<file path="src/rtl/wb_gpio_pkg.sv">
// Register map constants and address decode helpers for the Wishbone GPIO block.
// Latency: none, constants and pure functions only.
// Backpressure: not applicable.
package wb_gpio_pkg;

  localparam logic [4:0] LED_OFF  = 5'h00;
  localparam logic [4:0] SET_OFF  = 5'h04;
  localparam logic [4:0] CLR_OFF  = 5'h08;
  localparam logic [4:0] TGL_OFF  = 5'h0C;
  localparam logic [4:0] BTN_OFF  = 5'h10;
  localparam logic [4:0] STAT_OFF = 5'h14;
  localparam logic [4:0] MASK_OFF = 5'h18;
  localparam logic [4:0] EDGE_OFF = 5'h1C;

  localparam int unsigned REG_WINDOW = 32;

  // Unsigned distance from the base makes addresses below the base wrap to a
  // huge value, so a single compare covers both ends of the window.
  function automatic logic in_window(input logic [31:0] addr, input logic [31:0] base);
    logic [31:0] rel;
    rel = addr - base;
    return (rel < REG_WINDOW) && (addr[1:0] == 2'b00);
  endfunction

endpackage

</file>
<file path="src/rtl/wb_gpio_irq_if.sv">
// Wishbone classic-pipelined slave port bundle for the GPIO block.
// Latency: none, wiring only.
// Backpressure: stall is carried but the slave always drives it low.
interface wb_gpio_irq_if;
  logic        i_wb_cyc;
  logic        i_wb_stb;
  logic        i_wb_we;
  logic [3:0]  i_wb_sel;
  logic [31:0] i_wb_addr;
  logic [31:0] i_wb_data;
  logic        o_wb_ack;
  logic        o_wb_stall;
  logic [31:0] o_wb_data;

  modport master (
    output i_wb_cyc, i_wb_stb, i_wb_we, i_wb_sel, i_wb_addr, i_wb_data,
    input  o_wb_ack, o_wb_stall, o_wb_data
  );

  modport slave (
    input  i_wb_cyc, i_wb_stb, i_wb_we, i_wb_sel, i_wb_addr, i_wb_data,
    output o_wb_ack, o_wb_stall, o_wb_data
  );
endinterface

</file>
<file path="src/rtl/wb_gpio_irq_debounce.sv">
// One button bit: 2-FF synchroniser followed by a stable-count debouncer.
// Latency: DEBOUNCE_CYCLES+2 edges from raw change to deb (3 when bypassed).
// Backpressure: none, free-running per clock.
module gpio_debounce #(
  parameter int DEBOUNCE_CYCLES = 16
) (
  input  logic clk,
  input  logic reset_n,
  input  logic raw,
  output logic deb
);

  localparam int CW = (DEBOUNCE_CYCLES > 1) ? $clog2(DEBOUNCE_CYCLES) : 1;

  logic [1:0] sync_q;
  logic       sync;

  assign sync = sync_q[1];

  // Bring the asynchronous input into the clk domain.
  always_ff @(posedge clk or negedge reset_n) begin
    if (!reset_n) sync_q <= 2'b00;
    else          sync_q <= {sync_q[0], raw};
  end

  generate
    if (DEBOUNCE_CYCLES == 0) begin : g_bypass
      // No filtering: follow the synchronised value directly.
      always_ff @(posedge clk or negedge reset_n) begin
        if (!reset_n) deb <= 1'b0;
        else          deb <= sync;
      end
    end else begin : g_count
      logic [CW-1:0] cnt;

      // Count consecutive cycles of disagreement; any agreement restarts it.
      always_ff @(posedge clk or negedge reset_n) begin
        if (!reset_n) begin
          cnt <= '0;
          deb <= 1'b0;
        end else if (sync == deb) begin
          cnt <= '0;
        end else if (cnt == CW'(DEBOUNCE_CYCLES - 1)) begin
          cnt <= '0;
          deb <= sync;
        end else begin
          cnt <= cnt + 1'b1;
        end
      end
    end
  endgenerate

endmodule

</file>
<file path="src/rtl/wb_gpio_irq.sv">
// Wishbone GPIO: LED register with set/clr/toggle aliases, debounced buttons, edge IRQs.
// Latency: ack and read data one cycle after each request; writes land on the request edge.
// Backpressure: never stalls; out-of-window or misaligned requests are simply not acked.
module wb_gpio_irq
  import wb_gpio_pkg::*;
#(
  parameter logic [31:0] BASE_ADDRESS    = 32'h3000_0000,
  parameter int          N_LEDS          = 8,
  parameter int          N_BUTTONS       = 3,
  parameter int          DEBOUNCE_CYCLES = 16
) (
  input  logic                 clk,
  input  logic                 reset_n,
  wb_gpio_irq_if.slave         wb,
  input  logic [N_BUTTONS-1:0] buttons,
  output logic [N_LEDS-1:0]    leds,
  output logic                 irq
);

  // Edge-enable halves of EDGE_CFG are 16 bits wide, so N_BUTTONS must not exceed 16.

  logic                 req;
  logic                 wr;
  logic [4:0]           off;
  logic [31:0]          wdat;
  logic [3:0]           sel;
  logic [31:0]          rd_mux;

  logic [N_LEDS-1:0]    led_q;
  logic [N_BUTTONS-1:0] deb;
  logic [N_BUTTONS-1:0] deb_q;
  logic [N_BUTTONS-1:0] stat_q;
  logic [N_BUTTONS-1:0] mask_q;
  logic [N_BUTTONS-1:0] rise_en_q;
  logic [N_BUTTONS-1:0] fall_en_q;
  logic [N_BUTTONS-1:0] ev;
  logic [N_BUTTONS-1:0] stat_clr;
  logic                 ack_q;
  logic [31:0]          rdata_q;
  logic                 irq_q;
  logic                 unused_wb;

  assign req  = wb.i_wb_cyc & wb.i_wb_stb & in_window(wb.i_wb_addr, BASE_ADDRESS);
  assign wr   = req & wb.i_wb_we;
  assign off  = wb.i_wb_addr[4:0] - BASE_ADDRESS[4:0];
  assign wdat = wb.i_wb_data;
  assign sel  = wb.i_wb_sel;

  // Upper data bits and some select bits have no home for small parameter values.
  assign unused_wb = &{1'b0, wdat, sel};

  assign wb.o_wb_ack   = ack_q;
  assign wb.o_wb_data  = rdata_q;
  assign wb.o_wb_stall = 1'b0;
  assign leds          = led_q;
  assign irq           = irq_q;

  genvar gi;
  generate
    for (gi = 0; gi < N_BUTTONS; gi++) begin : g_btn
      gpio_debounce #(.DEBOUNCE_CYCLES(DEBOUNCE_CYCLES)) u_deb (
        .clk     (clk),
        .reset_n (reset_n),
        .raw     (buttons[gi]),
        .deb     (deb[gi])
      );
    end
  endgenerate

  assign ev       = (deb & ~deb_q & rise_en_q) | (~deb & deb_q & fall_en_q);
  assign stat_clr = (wr && off == STAT_OFF) ? wdat[N_BUTTONS-1:0] : '0;

  // Read mux; write-only aliases and unused bits read as zero.
  always_comb begin
    rd_mux = 32'h0;
    case (off)
      LED_OFF:  rd_mux = 32'(led_q);
      BTN_OFF:  rd_mux = 32'(deb);
      STAT_OFF: rd_mux = 32'(stat_q);
      MASK_OFF: rd_mux = 32'(mask_q);
      EDGE_OFF: rd_mux = {16'(fall_en_q), 16'(rise_en_q)};
      default:  rd_mux = 32'h0;
    endcase
  end

  // Bus response: one ack per accepted strobe, data captured alongside it.
  always_ff @(posedge clk or negedge reset_n) begin
    if (!reset_n) begin
      ack_q   <= 1'b0;
      rdata_q <= 32'h0;
    end else begin
      ack_q <= req;
      if (req) rdata_q <= rd_mux;
    end
  end

  // LED register: byte-selected direct write, full-word set/clear/toggle aliases.
  always_ff @(posedge clk or negedge reset_n) begin
    if (!reset_n) begin
      led_q <= '0;
    end else if (wr) begin
      case (off)
        LED_OFF: begin
          for (int i = 0; i < N_LEDS; i++)
            if (sel[i/8]) led_q[i] <= wdat[i];
        end
        SET_OFF: led_q <= led_q | wdat[N_LEDS-1:0];
        CLR_OFF: led_q <= led_q & ~wdat[N_LEDS-1:0];
        TGL_OFF: led_q <= led_q ^ wdat[N_LEDS-1:0];
        default: ;
      endcase
    end
  end

  // Interrupt mask and edge enables, byte-selected writes.
  always_ff @(posedge clk or negedge reset_n) begin
    if (!reset_n) begin
      mask_q    <= '0;
      rise_en_q <= '0;
      fall_en_q <= '0;
    end else if (wr) begin
      if (off == MASK_OFF) begin
        for (int i = 0; i < N_BUTTONS; i++)
          if (sel[i/8]) mask_q[i] <= wdat[i];
      end
      if (off == EDGE_OFF) begin
        for (int i = 0; i < N_BUTTONS; i++) begin
          if (sel[i/8])        rise_en_q[i] <= wdat[i];
          if (sel[(16+i)/8])   fall_en_q[i] <= wdat[16+i];
        end
      end
    end
  end

  // Edge history and sticky status; a new event beats a same-cycle W1C.
  always_ff @(posedge clk or negedge reset_n) begin
    if (!reset_n) begin
      deb_q  <= '0;
      stat_q <= '0;
    end else begin
      deb_q  <= deb;
      stat_q <= (stat_q & ~stat_clr) | ev;
    end
  end

  // Registered level interrupt from enabled status bits.
  always_ff @(posedge clk or negedge reset_n) begin
    if (!reset_n) irq_q <= 1'b0;
    else          irq_q <= |(stat_q & mask_q);
  end

endmodule

</file>
<file path="src/flat_wrapper.sv">
// flat-port wrapper written by rule: the top's interface ports become plain ports
module wb_gpio_irq_flat import wb_gpio_pkg::*;
#(
  parameter logic [31:0] BASE_ADDRESS    = 32'h3000_0000,
  parameter int          N_LEDS          = 8,
  parameter int          N_BUTTONS       = 3,
  parameter int          DEBOUNCE_CYCLES = 16
)
  (clk, reset_n, buttons, leds, irq, wb_i_wb_cyc, wb_i_wb_stb, wb_i_wb_we, wb_i_wb_sel, wb_i_wb_addr, wb_i_wb_data, wb_o_wb_ack, wb_o_wb_stall, wb_o_wb_data);
  wb_gpio_irq_if wb_i ();
  input  logic clk;
  input  logic reset_n;
  input  logic [N_BUTTONS-1:0] buttons;
  output logic [N_LEDS-1:0] leds;
  output logic irq;
  input wire logic [$bits(wb_i.i_wb_cyc)-1:0] wb_i_wb_cyc;
  input wire logic [$bits(wb_i.i_wb_stb)-1:0] wb_i_wb_stb;
  input wire logic [$bits(wb_i.i_wb_we)-1:0] wb_i_wb_we;
  input wire logic [$bits(wb_i.i_wb_sel)-1:0] wb_i_wb_sel;
  input wire logic [$bits(wb_i.i_wb_addr)-1:0] wb_i_wb_addr;
  input wire logic [$bits(wb_i.i_wb_data)-1:0] wb_i_wb_data;
  output wire logic [$bits(wb_i.o_wb_ack)-1:0] wb_o_wb_ack;
  output wire logic [$bits(wb_i.o_wb_stall)-1:0] wb_o_wb_stall;
  output wire logic [$bits(wb_i.o_wb_data)-1:0] wb_o_wb_data;
  assign wb_i.i_wb_cyc = wb_i_wb_cyc;
  assign wb_i.i_wb_stb = wb_i_wb_stb;
  assign wb_i.i_wb_we = wb_i_wb_we;
  assign wb_i.i_wb_sel = wb_i_wb_sel;
  assign wb_i.i_wb_addr = wb_i_wb_addr;
  assign wb_i.i_wb_data = wb_i_wb_data;
  assign wb_o_wb_ack = wb_i.o_wb_ack;
  assign wb_o_wb_stall = wb_i.o_wb_stall;
  assign wb_o_wb_data = wb_i.o_wb_data;
  wb_gpio_irq #(.BASE_ADDRESS(BASE_ADDRESS), .N_LEDS(N_LEDS), .N_BUTTONS(N_BUTTONS), .DEBOUNCE_CYCLES(DEBOUNCE_CYCLES)) u_core (.clk(clk), .reset_n(reset_n), .wb(wb_i), .buttons(buttons), .leds(leds), .irq(irq));
endmodule
</file>
<file path="config.mk">
export PLATFORM = asap7
export DESIGN_NAME = wb_gpio_irq_flat
export DESIGN_NICKNAME = d
export VERILOG_FILES = /design/src/rtl/wb_gpio_pkg.sv /design/src/rtl/wb_gpio_irq_if.sv /design/src/rtl/wb_gpio_irq_debounce.sv /design/src/rtl/wb_gpio_irq.sv /design/src/flat_wrapper.sv
export SDC_FILE = /design/constraint.sdc
export NUM_CORES = 1
export LEC_CHECK = 0
export BUFFER_PORTS_ARGS = -buffer_cell BUFx2_ASAP7_75t_R
export CORE_ASPECT_RATIO = 0.5
export CORE_MARGIN = 1
export CORE_UTILIZATION = 47
export CORNER = BC
export CTS_BUF_LIST = BUFx16f_ASAP7_75t_R
export DETAILED_ROUTE_END_ITERATION = 10
export PLACE_DENSITY = 0.8
export SYNTH_ARGS = -nofsm -noshare
export SYNTH_HDL_FRONTEND = slang
export SYNTH_SLANG_ARGS = --single-unit
</file>
<file path="constraint.sdc">
# times in ps, capacitances in fF
create_clock -name clk -period 180 [get_ports clk]
set_input_delay 9 -clock clk [delete_from_list [all_inputs] [get_ports clk]]
set_output_delay 9 -clock clk [all_outputs]
set_load 5 [all_outputs]
</file>
**Word-level counts from Yosys, hierarchy flattened**

Cells that the tools add are included.

- Latch bits: 0
- RAM bits: 0
- Logic and storage cells: 88
- Flip-flop bits (word level): 78
- Output and inout port bits: 43
- Bits of input ports: 76
- ROM bits: 0
- Memories kept: 0

- Mux-type cells: 17
- Bitwise logic cells: 21
- Shift operators: 0
- $add $sub $neg: 4
- Magnitude comparators: 1
- Eq/ne operators: 14
- $mul: 0
- Reduce and logical (&&, ||, !) cells: 13
- Divide/modulo/power cells: 0

Operator list:

| operator | count |
|---|---|
| $pmux W19 S5 | 1 |
| $lt A32 B6 Y1 const B | 1 |
| $pmux W8 S4 | 1 |
| $sub A32 B30 Y32 const B | 1 |
| $mux W4 | 6 |
| $eq A5 B5 Y1 const B | 4 |
| $and A3 B3 Y3 | 6 |
| $add A4 B1 Y4 const B | 3 |
| $eq A4 B4 Y1 const B | 3 |
| $reduce_and A3 Y1 | 4 |
| $eq A5 B4 Y1 const B | 2 |
| $not A3 Y3 | 3 |
| $and A8 B8 Y8 | 1 |
| $mux W1 | 8 |
| $not A8 Y8 | 1 |
| $or A8 B8 Y8 | 1 |
| $xor A8 B8 Y8 | 1 |
| $or A3 B3 Y3 | 2 |
| $reduce_and A2 Y1 | 3 |
| $eq A5 B3 Y1 const B | 1 |
| $logic_not A5 Y1 | 1 |
| $reduce_bool A4 Y1 | 1 |
| $and A1 B1 Y1 | 3 |
| $eq A1 B1 Y1 | 3 |
| other kinds (6) | 9 |

**Logic depth before layout (Yosys ltp)**

Gate-level depths: netlist of the first run.

- Depth after elaboration: 10
- Mapped depth: 7
- Gate-level depth less buffers: 5

**Hierarchy**

From an unflattened synthesis of the first run, not the netlist that was laid out.

- Cells, all modules: 340
- Area, all modules: 47.341 um2

By module, submodules not included:

| module | area each (um2) | seq. area each (um2) | times used | cells an instance |
|---|---|---|---|---|
| wb_gpio_irq | 35.094 | 13.647 | 1 | 271 |
| gpio_debounce | 4.082 | 2.654 | 3 | 23 |

**Least setup slack after synthesis of the first run**

OpenSTA, ideal clock, no wires.

- Path type: input to register
- From: input wb_i_wb_addr[10]
- To: register u_core.stat_q[1]
- Data arrival time: 175.9 ps
- Path slack: -1.7 ps
- Stages on the path: 6
- Setup time: 5.8 ps
- Data required time: 174.2 ps
- Cell sequence: OR4x1 OR5x1 OR5x2 BUFx6f OA21x2 AO221x2

- Word-level cells in the longest chain between the ends: 10

Ends and longest elaborated chain:

| what | RTL line | text |
|---|---|---|
| from (decl) | flat_wrapper.sv:20 | `input wire logic [$bits(wb_i.i_wb_addr)-1:0] wb_i_wb_addr;` |
| $sub A32 B30 Y32 | wb_gpio_pkg.sv:21 | `rel = addr - base;` |
| $lt A32 B6 Y1 | wb_gpio_pkg.sv:22 | `return (rel < REG_WINDOW) && (addr[1:0] == 2'b00);` |
| $logic_and A1 B1 Y1 | wb_gpio_pkg.sv:22 |  |
| $and A1 B1 Y1 | wb_gpio_irq.sv:43 | `assign req = wb.i_wb_cyc & wb.i_wb_stb & in_window(wb.i_wb_addr, BASE_ADDRESS);` |
| $and A1 B1 Y1 | wb_gpio_irq.sv:44 | `assign wr = req & wb.i_wb_we;` |
| $logic_and A1 B1 Y1 | wb_gpio_irq.sv:71 | `assign stat_clr = (wr && off == STAT_OFF) ? wdat[N_BUTTONS-1:0] : '0;` |
| $mux W3 | wb_gpio_irq.sv:71 |  |
| $not A3 Y3 | wb_gpio_irq.sv:142 | `stat_q <= (stat_q & ~stat_clr) \| ev;` |
| $and A3 B3 Y3 | wb_gpio_irq.sv:142 |  |
| $or A3 B3 Y3 | wb_gpio_irq.sv:142 |  |
| to (signal assigned) | wb_gpio_irq.sv:142 |  |
| to (decl) | wb_gpio_irq.sv:32 | `logic [N_BUTTONS-1:0] stat_q;` |

Every way passes these cells.
A chain may end at the register's enable or synchronous reset.

**Worst setup path after layout of the first run**

- From: input wb_i_wb_addr[22]
- To: register u_core.fall_en_q[0]

- Word-level cells in the longest chain between the ends: 6

Ends and longest elaborated chain:

| what | RTL line | text |
|---|---|---|
| $sub A32 B30 Y32 | wb_gpio_pkg.sv:21 |  |
| $lt A32 B6 Y1 | wb_gpio_pkg.sv:22 |  |
| $logic_and A1 B1 Y1 | wb_gpio_pkg.sv:22 |  |
| $and A1 B1 Y1 | wb_gpio_irq.sv:43 |  |
| $and A1 B1 Y1 | wb_gpio_irq.sv:44 |  |
| $reduce_and A3 Y1 (no line) | n/a |  |
| to (signal, indexed assignment) | wb_gpio_irq.sv:129 | `if (sel[(16+i)/8]) fall_en_q[i] <= wdat[16+i];` |
| to (decl) | wb_gpio_irq.sv:35 | `logic [N_BUTTONS-1:0] fall_en_q;` |

Every way passes these cells.

==> results.py, run 1 <==
metrics = {
    "outcome": {
        "status": "complete, no violations",
    },
    "critical_path": {
        "critical_path.cell_chain": "BUFx2, OR4x1, OR5x1, OR5x2, BUFx6f, OR2x4, OA21x2",
        "setup.worst_path.end": "u_core.fall_en_q[0]",
        "cpMaxStageDelayCell": "OR5x2",
        "crit_path_end_kind": "flop",
        "worst-r2r-cell-count": 4,
        "cp_top_family": "simple AND/OR/NAND/NOR gates",
        "rr_startpoint": "u_core.g_btn[0].u_deb.g_count.cnt[0]",
        "critical_path_buf_inv_count": 2,
        "crit_path_start_kind": "primary input",
        "crit_path_start": "wb_i_wb_addr[22]",
        "critPathMaxStageDelay_ps": 37,
        "r2r-end": "u_core.g_btn[0].u_deb.deb",
        "crit_path_max_fanout": 15,
        "crit_cells": 7,
        "ff2ff_setup_slack_ps": 35,
        "worstSetupPathType": "in2reg",
        "arrival_ps": 188,
        "crit_required_ps": 211,
    },
    "clocking": {
        "postCtsResizedCells": 0,
        "cts_root_buffer": "BUFx16f",
        "clkTransAtPathRegs_ps": 8,
        "htreeDepth": 3,
        "cts_sinks": 57,
        "cts_buffer_depth": 2,
        "cts_setup_buffers": 0,
        "cts_tree": "done",
        "clkLatencyLatePin_ps": 37,
        "numCtsBuffers": 9,
    },
    "floorplanning": {
        "die-height_um": 8.96,
        "core_um2": 93.7,
        "die_area_um2": 143,
        "rows": 25,
        "ios": 119,
        "start_util": 0.486,
        "die_w_um": 15.9,
    },
    "detailed_routing": {
        "drt_iter0_drc": 67,
        "routed_via_density": 6.54,
        "wl_per_cell_um": 1.76,
        "drt-m2-wl_um": 320,
        "num_vias": 3565,
        "dr_wl_m3_um": 447,
        "m4_length_um": 143,
        "route.detailed.drc": 0,
        "first_pass_iters": 4,
        "ant_nets": 0,
        "routed_wirelength_um": 957,
    },
    "global_route": {
        "grt_util_all_layers": 0.0868,
        "grt_pass1_vias": 3419,
        "grt_max_degree": 50,
        "grt_pass1_wl_um": 1550,
        "grt_overflow": 0,
    },
    "timing": {
        "clock_skew_ps": 3.43,
        "timing.fmax_ghz": 6.34,
        "finalSetupTns_ps": 0,
        "fin_crit_sh": 0.876,
        "hold_viol": 0,
        "drv_slew": 0,
        "setup_viol": 0,
        "rsz0062_at_grt": "false",
        "hold_slack_ps": 0.669,
        "tightest_slew_ps": 100,
        "min_period_ps": 158,
        "relSlewSlack": 0.687,
    },
    "synth": {
        "syn-cell-area_um2": 45.5,
        "synthArstFlopShare": 1.00,
        "synth_largest_area_cell": "DFFASRHQNx1",
        "synthCells": 330,
        "synth.avg_cell_area_um2": 0.138,
        "synth_cell_types": 29,
        "synth_area_leaders": "DFFASRHQNx1 (47%), OR4x1 (6.5%), INVx1 (5.5%), OAI21x1 (5.1%), BUFx2 (4.5%)",
        "ys_seq_area_frac": 0.475,
        "ys.flop_type": "DFFASRHQNx1",
        "synth-seq-cells": 57,
        "netlist.area_leader.share": 0.475,
        "ys_warn_count": 1,
        "ys_top_cells_by_count": "DFFASRHQNx1 (57), INVx1 (57), OR4x1 (29)",
    },
    "cells_and_area": {
        "fin_util": 0.633,
        "area_delta_synth_final_pct": 30.2,
        "nNetsFinal": 566,
        "num-fill-cells": 452,
        "multiInputGateArea_um2": 18.9,
        "diodes": 0,
        "stdcell_count": 545,
        "layout.area.seq_um2": 21.6,
        "drive_gt1_frac": 0.349,
    },
    "pwr": {
        "p_leak_nw": 33.0,
        "p_per_area_nw_per_um2": 20500,
        "ir_drop_mv": 7.28,
    },
    "place": {
        "place_inst": 507,
        "io_buffers": 73,
        "dp_hpwl_um": 709,
        "gp_congestion": 0.579,
    },
    "job": {
        "drv_cap": 0,
    },
    "hold_path": {
        "hold_class": "in2reg",
    },
}
[power by group]
part / switching, W / internal (W)
clock network: 0.000241 / 0.000468
registers: 0.0000111 / 0.000349
logic: 0.0000843 / 0.0000634
[layout by cell type (no fill, tap or decap), types with 5 or more instances in the layout]
cell / n
OR4x1: 29
AO22x1: 6
TIEHIx1: 57
OR2x2: 6
OA21x2: 18
XOR2x2: 6
TIELOx1: 22
AO21x1: 8
NOR2x1: 8
INVx1: 57
DFFASRHQNx1: 57
OR5x1: 6
NAND2x1: 12
BUFx6f: 5
AO32x1: 8
BUFx2: 95
AND3x1: 7
AND2x2: 16
OR3x1: 18
OAI21x1: 20
BUFx16f: 9
[flip-flops by register name, summed over array words and instances (netlist names), 6 cells and up]
signal / flops
u_core.leds: 8
u_core.wb.o_wb_data: 11
u_core.g_btn.u_deb.sync_q: 6
u_core.g_btn.u_deb.g_count.cnt: 12
[layout make-up]
cell class                 count  area share
clock buffer                   9      0.0487
clock inverter                 7     0.00812
inverter                      57      0.0421
multi-input combinational    182       0.319
sequential                    57       0.365
tap                           50      0.0246
tie                           79      0.0583
timing repair buffer         104       0.135
[cell families after synthesis]
logic type      count (synthesis)  synth area share
compound gates                 63             0.155
xor+xnor                        6            0.0211
simple gates                  113             0.238
flops                          57             0.475
buf+inv                        89             0.109
other cells                     2           0.00192
[what timing repair did]
item / CTS / global route
setup endpoints to repair: 0 / 0
hold buffers: 21 / 1
hold endpoints to repair: 22 / 1
[stage by stage]
stage | total power, W | instance area [µm²] | worst slack [ps]
floorplan | 0.000458 | 48.9 | 1.30
global placement | 0.000499 | 54.3 | -8.53
detailed placement | 0.000500 | 54.3 | -9.76
CTS | 0.00122 | 59.2 | 25.2
global route | 0.00124 | 59.3 | 21.2
finish | 0.00122 | 59.3 | 22.4
[tightest hold or removal path, cell delays in order]
cell,delay [ps]
BUFx2,11
BUFx2,13
OA21x2,16
[per-layer routing]
layer | track usage | part of all wire | vias up
M7 | 0 | 0 | -
M6 | 0 | 0 | 0
M1 | - | - | 1351
M4 | 0.0495 | 0.15 | 54
M5 | 0.0282 | 0.047 | 0
M3 | 0.164 | 0.47 | 288
M2 | 0.185 | 0.33 | 1872
[how the worst min path moves through the flow]
stage,from,endpoint,slack [ps],cells after the start
floorplan,reset_n,u_core.deb_q[0],-8,0
global placement,buttons[1],u_core.g_btn[1].u_deb.sync_q[0],10,1
detailed placement,buttons[1],u_core.g_btn[1].u_deb.sync_q[0],10,1
CTS,wb_i_wb_data[3],u_core.leds[3],0.1,3
global route,wb_i_wb_data[7],u_core.leds[7],1,3
finish,wb_i_wb_data[18],u_core.fall_en_q[2],0.7,3
Power figures use the tool's default switching activity.
==> run 2: changes to the inputs <==
Settings changed: REMOVE_ABC_BUFFERS set to 1.
==> run 2 against run 1 <==
Net effect:
- global-route usage shrank 0.22 points
- clock-buffer cell count unchanged
- worst hold slack improved by 0.55 ps
- largest cell class unchanged
- highest routed layer unchanged
==> results.py, run 2 (synthesized netlist as in run 1, its figures left out) <==
metrics = {
    "outcome": {
        "status": "complete, no violations",
    },
    "global_route": {
        "grt_overflow": 0,
        "grt_use_m2": 0.182,
        "grt_pass1_vias": 3460,
        "grt_util_all_layers": 0.0846,
        "grt_max_degree": 58,
        "grt_pass1_wl_um": 1520,
        "grt.busiest_layer": "M2",
        "use_m3": 0.161,
        "grt.m4_usage": 0.0346,
    },
    "pwr": {
        "ir_drop_mv": 7.49,
        "switchingPower_w": 0.000330,
        "p_leak_nw": 33.0,
        "p_seq_frac": 0.298,
        "pwr-share-comb": 0.121,
        "swShare": 0.273,
        "p_clk_frac": 0.581,
        "p_per_area_nw_per_um2": 20400,
        "p_int_w": 0.000880,
    },
    "clocking": {
        "cts_sinks": 57,
        "cts_setup_buffers": 0,
        "cts_root_buffer": "BUFx16f",
        "cts_buffer_depth": 2,
        "cts_tree": "done",
        "postCtsResizedCells": 0,
        "numCtsBuffers": 9,
        "htreeDepth": 3,
        "clkLatencyLatePin_ps": 36,
        "clkTransAtPathRegs_ps": 8,
    },
    "cells_and_area": {
        "fin_util": 0.633,
        "multiInputGateArea_um2": 18.9,
        "postLayoutCellArea_um2": 59.3,
        "diodes": 0,
        "num-fill-cells": 479,
        "largest_register_ffs": 12,
        "layout.area.seq_um2": 21.6,
        "mostFrequentLayoutCells": "BUFx2 (95), INVx1 (58), DFFASRHQNx1 (57), TIEHIx1 (57), OR4x1 (29)",
        "mostFrequentLayoutCell": "BUFx2",
        "largest-register": "u_core.g_btn.u_deb.g_count.cnt",
        "drive_gt1_frac": 0.350,
        "nNetsFinal": 568,
        "area_delta_synth_final_pct": 30.3,
    },
    "critical_path": {
        "critPathMaxStageDelay_ps": 51,
        "cpMaxStageDelayCell": "OR5x2",
        "critical_path_buf_inv_count": 2,
        "r2r-end": "u_core.g_btn[2].u_deb.deb",
        "critical_path.cell_chain": "BUFx2, OR4x1, OR5x1, OR5x2, BUFx3, OAI21x1, OA21x2",
        "crit_path_start_kind": "primary input",
        "crit_required_ps": 200,
        "cp_top_family": "simple AND/OR/NAND/NOR gates",
        "ff2ff_setup_slack_ps": 35,
        "crit_path_max_fanout": 9,
        "crit_path_end_kind": "flop",
        "worstSetupPathType": "in2reg",
        "rr_startpoint": "u_core.g_btn[2].u_deb.g_count.cnt[0]",
        "worst-r2r-cell-count": 4,
        "arrival_ps": 183,
    },
    "place": {
        "gp_congestion": 0.527,
        "dp_hpwl_um": 713,
        "io_buffers": 73,
        "pre_cts_slack_ps": -16.6,
        "placed_area_um2": 54.4,
    },
    "hold_path": {
        "hold_path_depth": 3,
        "min-delay-start": "wb_i_wb_data[4]",
        "hold_end": "u_core.leds[4]",
        "hold_class": "in2reg",
    },
    "detailed_routing": {
        "routed_via_density": 6.41,
        "routed_wirelength_um": 921,
        "ant_nets": 0,
        "first_pass_iters": 2,
        "drt_iter0_drc": 58,
        "route.detailed.drc": 0,
        "wl_per_cell_um": 1.68,
        "num_vias": 3509,
    },
    "floorplanning": {
        "die_w_um": 15.9,
        "core_um2": 93.7,
        "start_util": 0.486,
        "ios": 119,
        "rows": 25,
        "die_area_um2": 143,
        "die-height_um": 8.96,
    },
    "timing": {
        "min_period_ps": 163,
        "relSlewSlack": 0.761,
        "setup_viol": 0,
        "timing.fmax_ghz": 6.14,
        "timing.final.ws_setup_ps": 17.2,
        "fin_crit_sh": 0.904,
        "rsz0062_at_grt": "false",
        "tightest_slew_ps": 76.4,
        "drv_slew": 0,
        "hold_viol": 0,
        "clock_skew_ps": 2.31,
    },
    "job": {
        "drv_cap": 0,
    },
}
-- run 2: cell types whose count changed in the layout (fill, tap and decap cells not counted) --
cell / change
INVx4: -2
BUFx3: +4
INVx1: +1
INVx2: -1
INVx3: +1
INVx5: +1
BUFx6f: -2
-- run 2: through the flow --
step	hold slack, ps	instances	total power, W	setup TNS [ps]
CTS	0.338	547	0.00121	0
detailed placement	10.1	509	0.000501	-162
global placement	10.0	509	0.000499	-146
global route	0.924	547	0.00124	0
floorplan	-7.90	375	0.000446	-110
finish	1.22	547	0.00121	0
-- run 2: worst max path at each step --
stage | startpoint | depth (start not counted) | slack [ps] | end
final | wb_i_wb_addr[10] | 7 | 17 | u_core.fall_en_q[1]
after floorplan | wb_i_wb_addr[7] | 5 | -23 | u_core.wb.o_wb_data[0]
after CTS | wb_i_wb_addr[10] | 7 | 19 | u_core.fall_en_q[1]
after global routing | wb_i_wb_addr[10] | 7 | 16 | u_core.rise_en_q[1]
after detailed placement | wb_i_wb_addr[10] | 7 | -17 | u_core.fall_en_q[1]
after global placement | wb_i_wb_addr[10] | 7 | -15 | u_core.fall_en_q[2]
-- run 2: metal layers --
layer	share of wire	wire, µm
M2	0.35	319
M3	0.47	430
M4	0.13	117
M5	0.059	54
M6	0	0
M7	0	0
-- run 2: cell type report --
| class | count | area share |
|---|---|---|
| Sequential cell | 57 | 0.364 |
| Multi-Input combinational cell | 182 | 0.318 |
| Timing Repair Buffer | 106 | 0.136 |
| Tie cell | 79 | 0.0583 |
| Clock buffer | 9 | 0.0487 |
| Inverter | 57 | 0.0420 |
| Tap cell | 50 | 0.0246 |
| Clock inverter | 7 | 0.00787 |
-- run 2: repair_timing --
item,CTS,global route
hold endpoints to repair,72,0
hold buffers,22,0
endpoints found under the setup margin,0,0
-- run 2: worst min-delay path, stage by stage --
cell	delay [ps]
BUFx2	12
AND2x2	14
AO32x1	13
-- run 2: power by group through the flow --
stage	logic, W	clock network [W]	registers (W)
4_1_cts	0.000146	0.000708	0.000361
3_3_place_gp	0.000134	0	0.000365
5_1_grt	0.000154	0.000722	0.000361
2_1_floorplan	0.0000822	0	0.000364
3_5_place_dp	0.000135	0	0.000365
6_report	0.000147	0.000704	0.000360
==> run 3: changes to the inputs <==
Settings changed: CORE_ASPECT_RATIO 0.5 to 2, CORE_UTILIZATION 47 to 55, PLACE_DENSITY 0.8 to not set, PLACE_DENSITY_LB_ADDON set to 0.12.
Clock period 180 ps to 190 ps, I/O delays scaled along.
==> run 3 against run 2 <==
Net effect:
- core utilization rose by 11 points
- combinational power fell by 5%
- largest cell class unchanged
- clock skew up 1.1 ps
- sequential share of layout area down 0.66 points
- worst hold slack got worse by 0.47 ps
- clock-buffer cell count did not move
- via count increased by 0.43%
- total power shrank 6.4%
- design area rose by 1.8%
- wire length is 6.2% higher
- flip-flop and latch count unchanged
==> results.py, run 3 (synthesized netlist as in run 1, its figures left out) <==
metrics = {
    "detailed_routing": {
        "route.detailed.drc": 0,
        "drt_iter0_drc": 48,
        "first_pass_iters": 4,
        "ant_nets": 0,
        "routed_via_density": 5.99,
        "routed_wirelength_um": 978,
        "wl_per_cell_um": 1.66,
        "num_vias": 3524,
    },
    "floorplanning": {
        "start_util": 0.563,
        "die_area_um2": 125,
        "rows": 47,
        "die-height_um": 14.9,
        "core_um2": 80.9,
        "ios": 119,
        "die_w_um": 8.43,
    },
    "timing": {
        "drv_slew": 0,
        "rsz0062_at_grt": "false",
        "timing.fmax_ghz": 6.12,
        "clock_skew_ps": 3.37,
        "hold_viol": 0,
        "min_period_ps": 164,
        "setup_viol": 0,
        "tightest_slew_ps": 58.1,
        "hold_slack_ps": 0.757,
        "relSlewSlack": 0.819,
        "fin_crit_sh": 0.861,
    },
    "clocking": {
        "clkLatencyLatePin_ps": 36,
        "cts_sinks": 57,
        "cts_root_buffer": "BUFx16f",
        "cts_tree": "done",
        "numCtsBuffers": 9,
        "postCtsResizedCells": 0,
        "clkTransAtPathRegs_ps": 8,
        "cts_buffer_depth": 2,
        "postCtsHoldBufs": 19,
        "htreeDepth": 3,
        "cts_setup_buffers": 0,
    },
    "place": {
        "gp_congestion": 0.552,
        "placed_area_um2": 55.8,
        "io_buffers": 73,
        "dp_hpwl_um": 790,
        "place_inst": 553,
    },
    "pwr": {
        "ir_drop_mv": 7.42,
        "power_w": 0.00113,
        "p_int_w": 0.000829,
        "switchingPower_w": 0.000304,
        "swShare": 0.269,
        "p_leak_nw": 33.0,
        "p_clk_frac": 0.576,
        "pwr-share-comb": 0.123,
        "p_per_area_nw_per_um2": 18800,
        "p_seq_frac": 0.301,
    },
    "global_route": {
        "grt_util_all_layers": 0.101,
        "grt_pass1_vias": 3640,
        "grt_pass1_wl_um": 1580,
        "grt_overflow": 0,
        "grt_max_degree": 30,
    },
    "cells_and_area": {
        "diodes": 0,
        "fin_util": 0.747,
        "area_delta_synth_final_pct": 32.7,
        "nNetsFinal": 565,
        "stdcell_count": 588,
        "largest_register_ffs": 12,
        "mostFrequentLayoutCell": "BUFx2",
        "mostFrequentLayoutCells": "BUFx2 (92), INVx1 (60), DFFASRHQNx1 (57), TIEHIx1 (57), OR4x1 (29)",
        "postLayoutCellArea_um2": 60.4,
        "drive_gt1_frac": 0.342,
        "largest-register": "u_core.g_btn.u_deb.g_count.cnt",
    },
    "critical_path": {
        "critical_path_buf_inv_count": 2,
        "crit_path_start_kind": "primary input",
        "crit_required_ps": 218,
        "cpMaxStageDelayCell": "OR5x2",
        "critPathMaxStageDelay_ps": 40,
        "cp_top_family": "simple AND/OR/NAND/NOR gates",
        "arrival_ps": 192,
        "crit_path_end_kind": "flop",
        "worstSetupPathType": "in2reg",
        "crit_path_max_fanout": 15,
        "critical_path.cell_chain": "BUFx2, OR4x1, OR5x1, OR5x2, BUFx6f, OR2x4, OA21x2",
    },
    "hold_path": {
        "hold_class": "in2reg",
    },
    "job": {
        "drv_cap": 0,
    },
    "outcome": {
        "status": "complete, no violations",
    },
}
run 3: path summary, 6_finish.rpt:
check	depth (start not counted)	slack [ps]	startpoint	to
setup reg to reg	4	45	u_core.g_btn[0].u_deb.g_count.cnt[0]	u_core.g_btn[0].u_deb.deb
setup / recovery	7	26	wb_i_wb_addr[10]	u_core.fall_en_q[1]
hold reg to reg	1	30	u_core.g_btn[2].u_deb.sync_q[0]	u_core.g_btn[2].u_deb.sync_q[1]
max in group asynchronous	4	154	reset_n	u_core.g_btn[2].u_deb.sync_q[0]
hold / removal	3	0.8	wb_i_wb_data[4]	u_core.leds[4]
min in group asynchronous	4	10	reset_n	u_core.deb_q[1]
run 3: through the flow:
stage / setup TNS, ps / setup slack, ps
after CTS: 0 / 30.1
after detailed placement: -39.0 / -4.21
after global placement: -21.0 / -2.82
after floorplan: -39.2 / -13.1
after global routing: 0 / 27.2
final: 0 / 26.5
run 3: routing by layer:
layer / routed length (µm) / track usage / vias up
M1: - / - / 1349
M2: 263 / 0.159 / 1913
M3: 571 / 0.237 / 195
M4: 78 / 0.0376 / 67
M5: 64 / 0.0542 / 0
M6: 0 / 0 / 0
M7: 0 / 0 / -
run 3: cell type report:
type / count / area, µm²
inverters: 57 / 2.49
well taps: 94 / 2.74
fillers: 425 / 20.5
flip-flops and latches: 57 / 21.6
multi-input cells: 182 / 18.9
repair buffers: 103 / 7.96
clock buffers: 9 / 2.89
tie cells: 79 / 3.46
clock inverters: 7 / 0.379
run 3: worst reg2reg max path: cells and delay by family, from the launching register on:
| family | cells | stage delay (ps) |
|---|---|---|
| flip-flops | 1 | 50 |
| AND/OR/NAND/NOR | 3 | 64 |
| AO/OA/AOI/OAI | 1 | 17 |
run 3: power by group through the flow:
| stage | Combinational (W) | Sequential (W) | Clock, W |
|---|---|---|---|
| after detailed placement | 0.000129 | 0.000346 | 0 |
| after global placement | 0.000128 | 0.000346 | 0 |
| after CTS | 0.000138 | 0.000341 | 0.000656 |
| final | 0.000140 | 0.000341 | 0.000653 |
| after global routing | 0.000146 | 0.000342 | 0.000670 |
| after floorplan | 0.0000779 | 0.000344 | 0 |
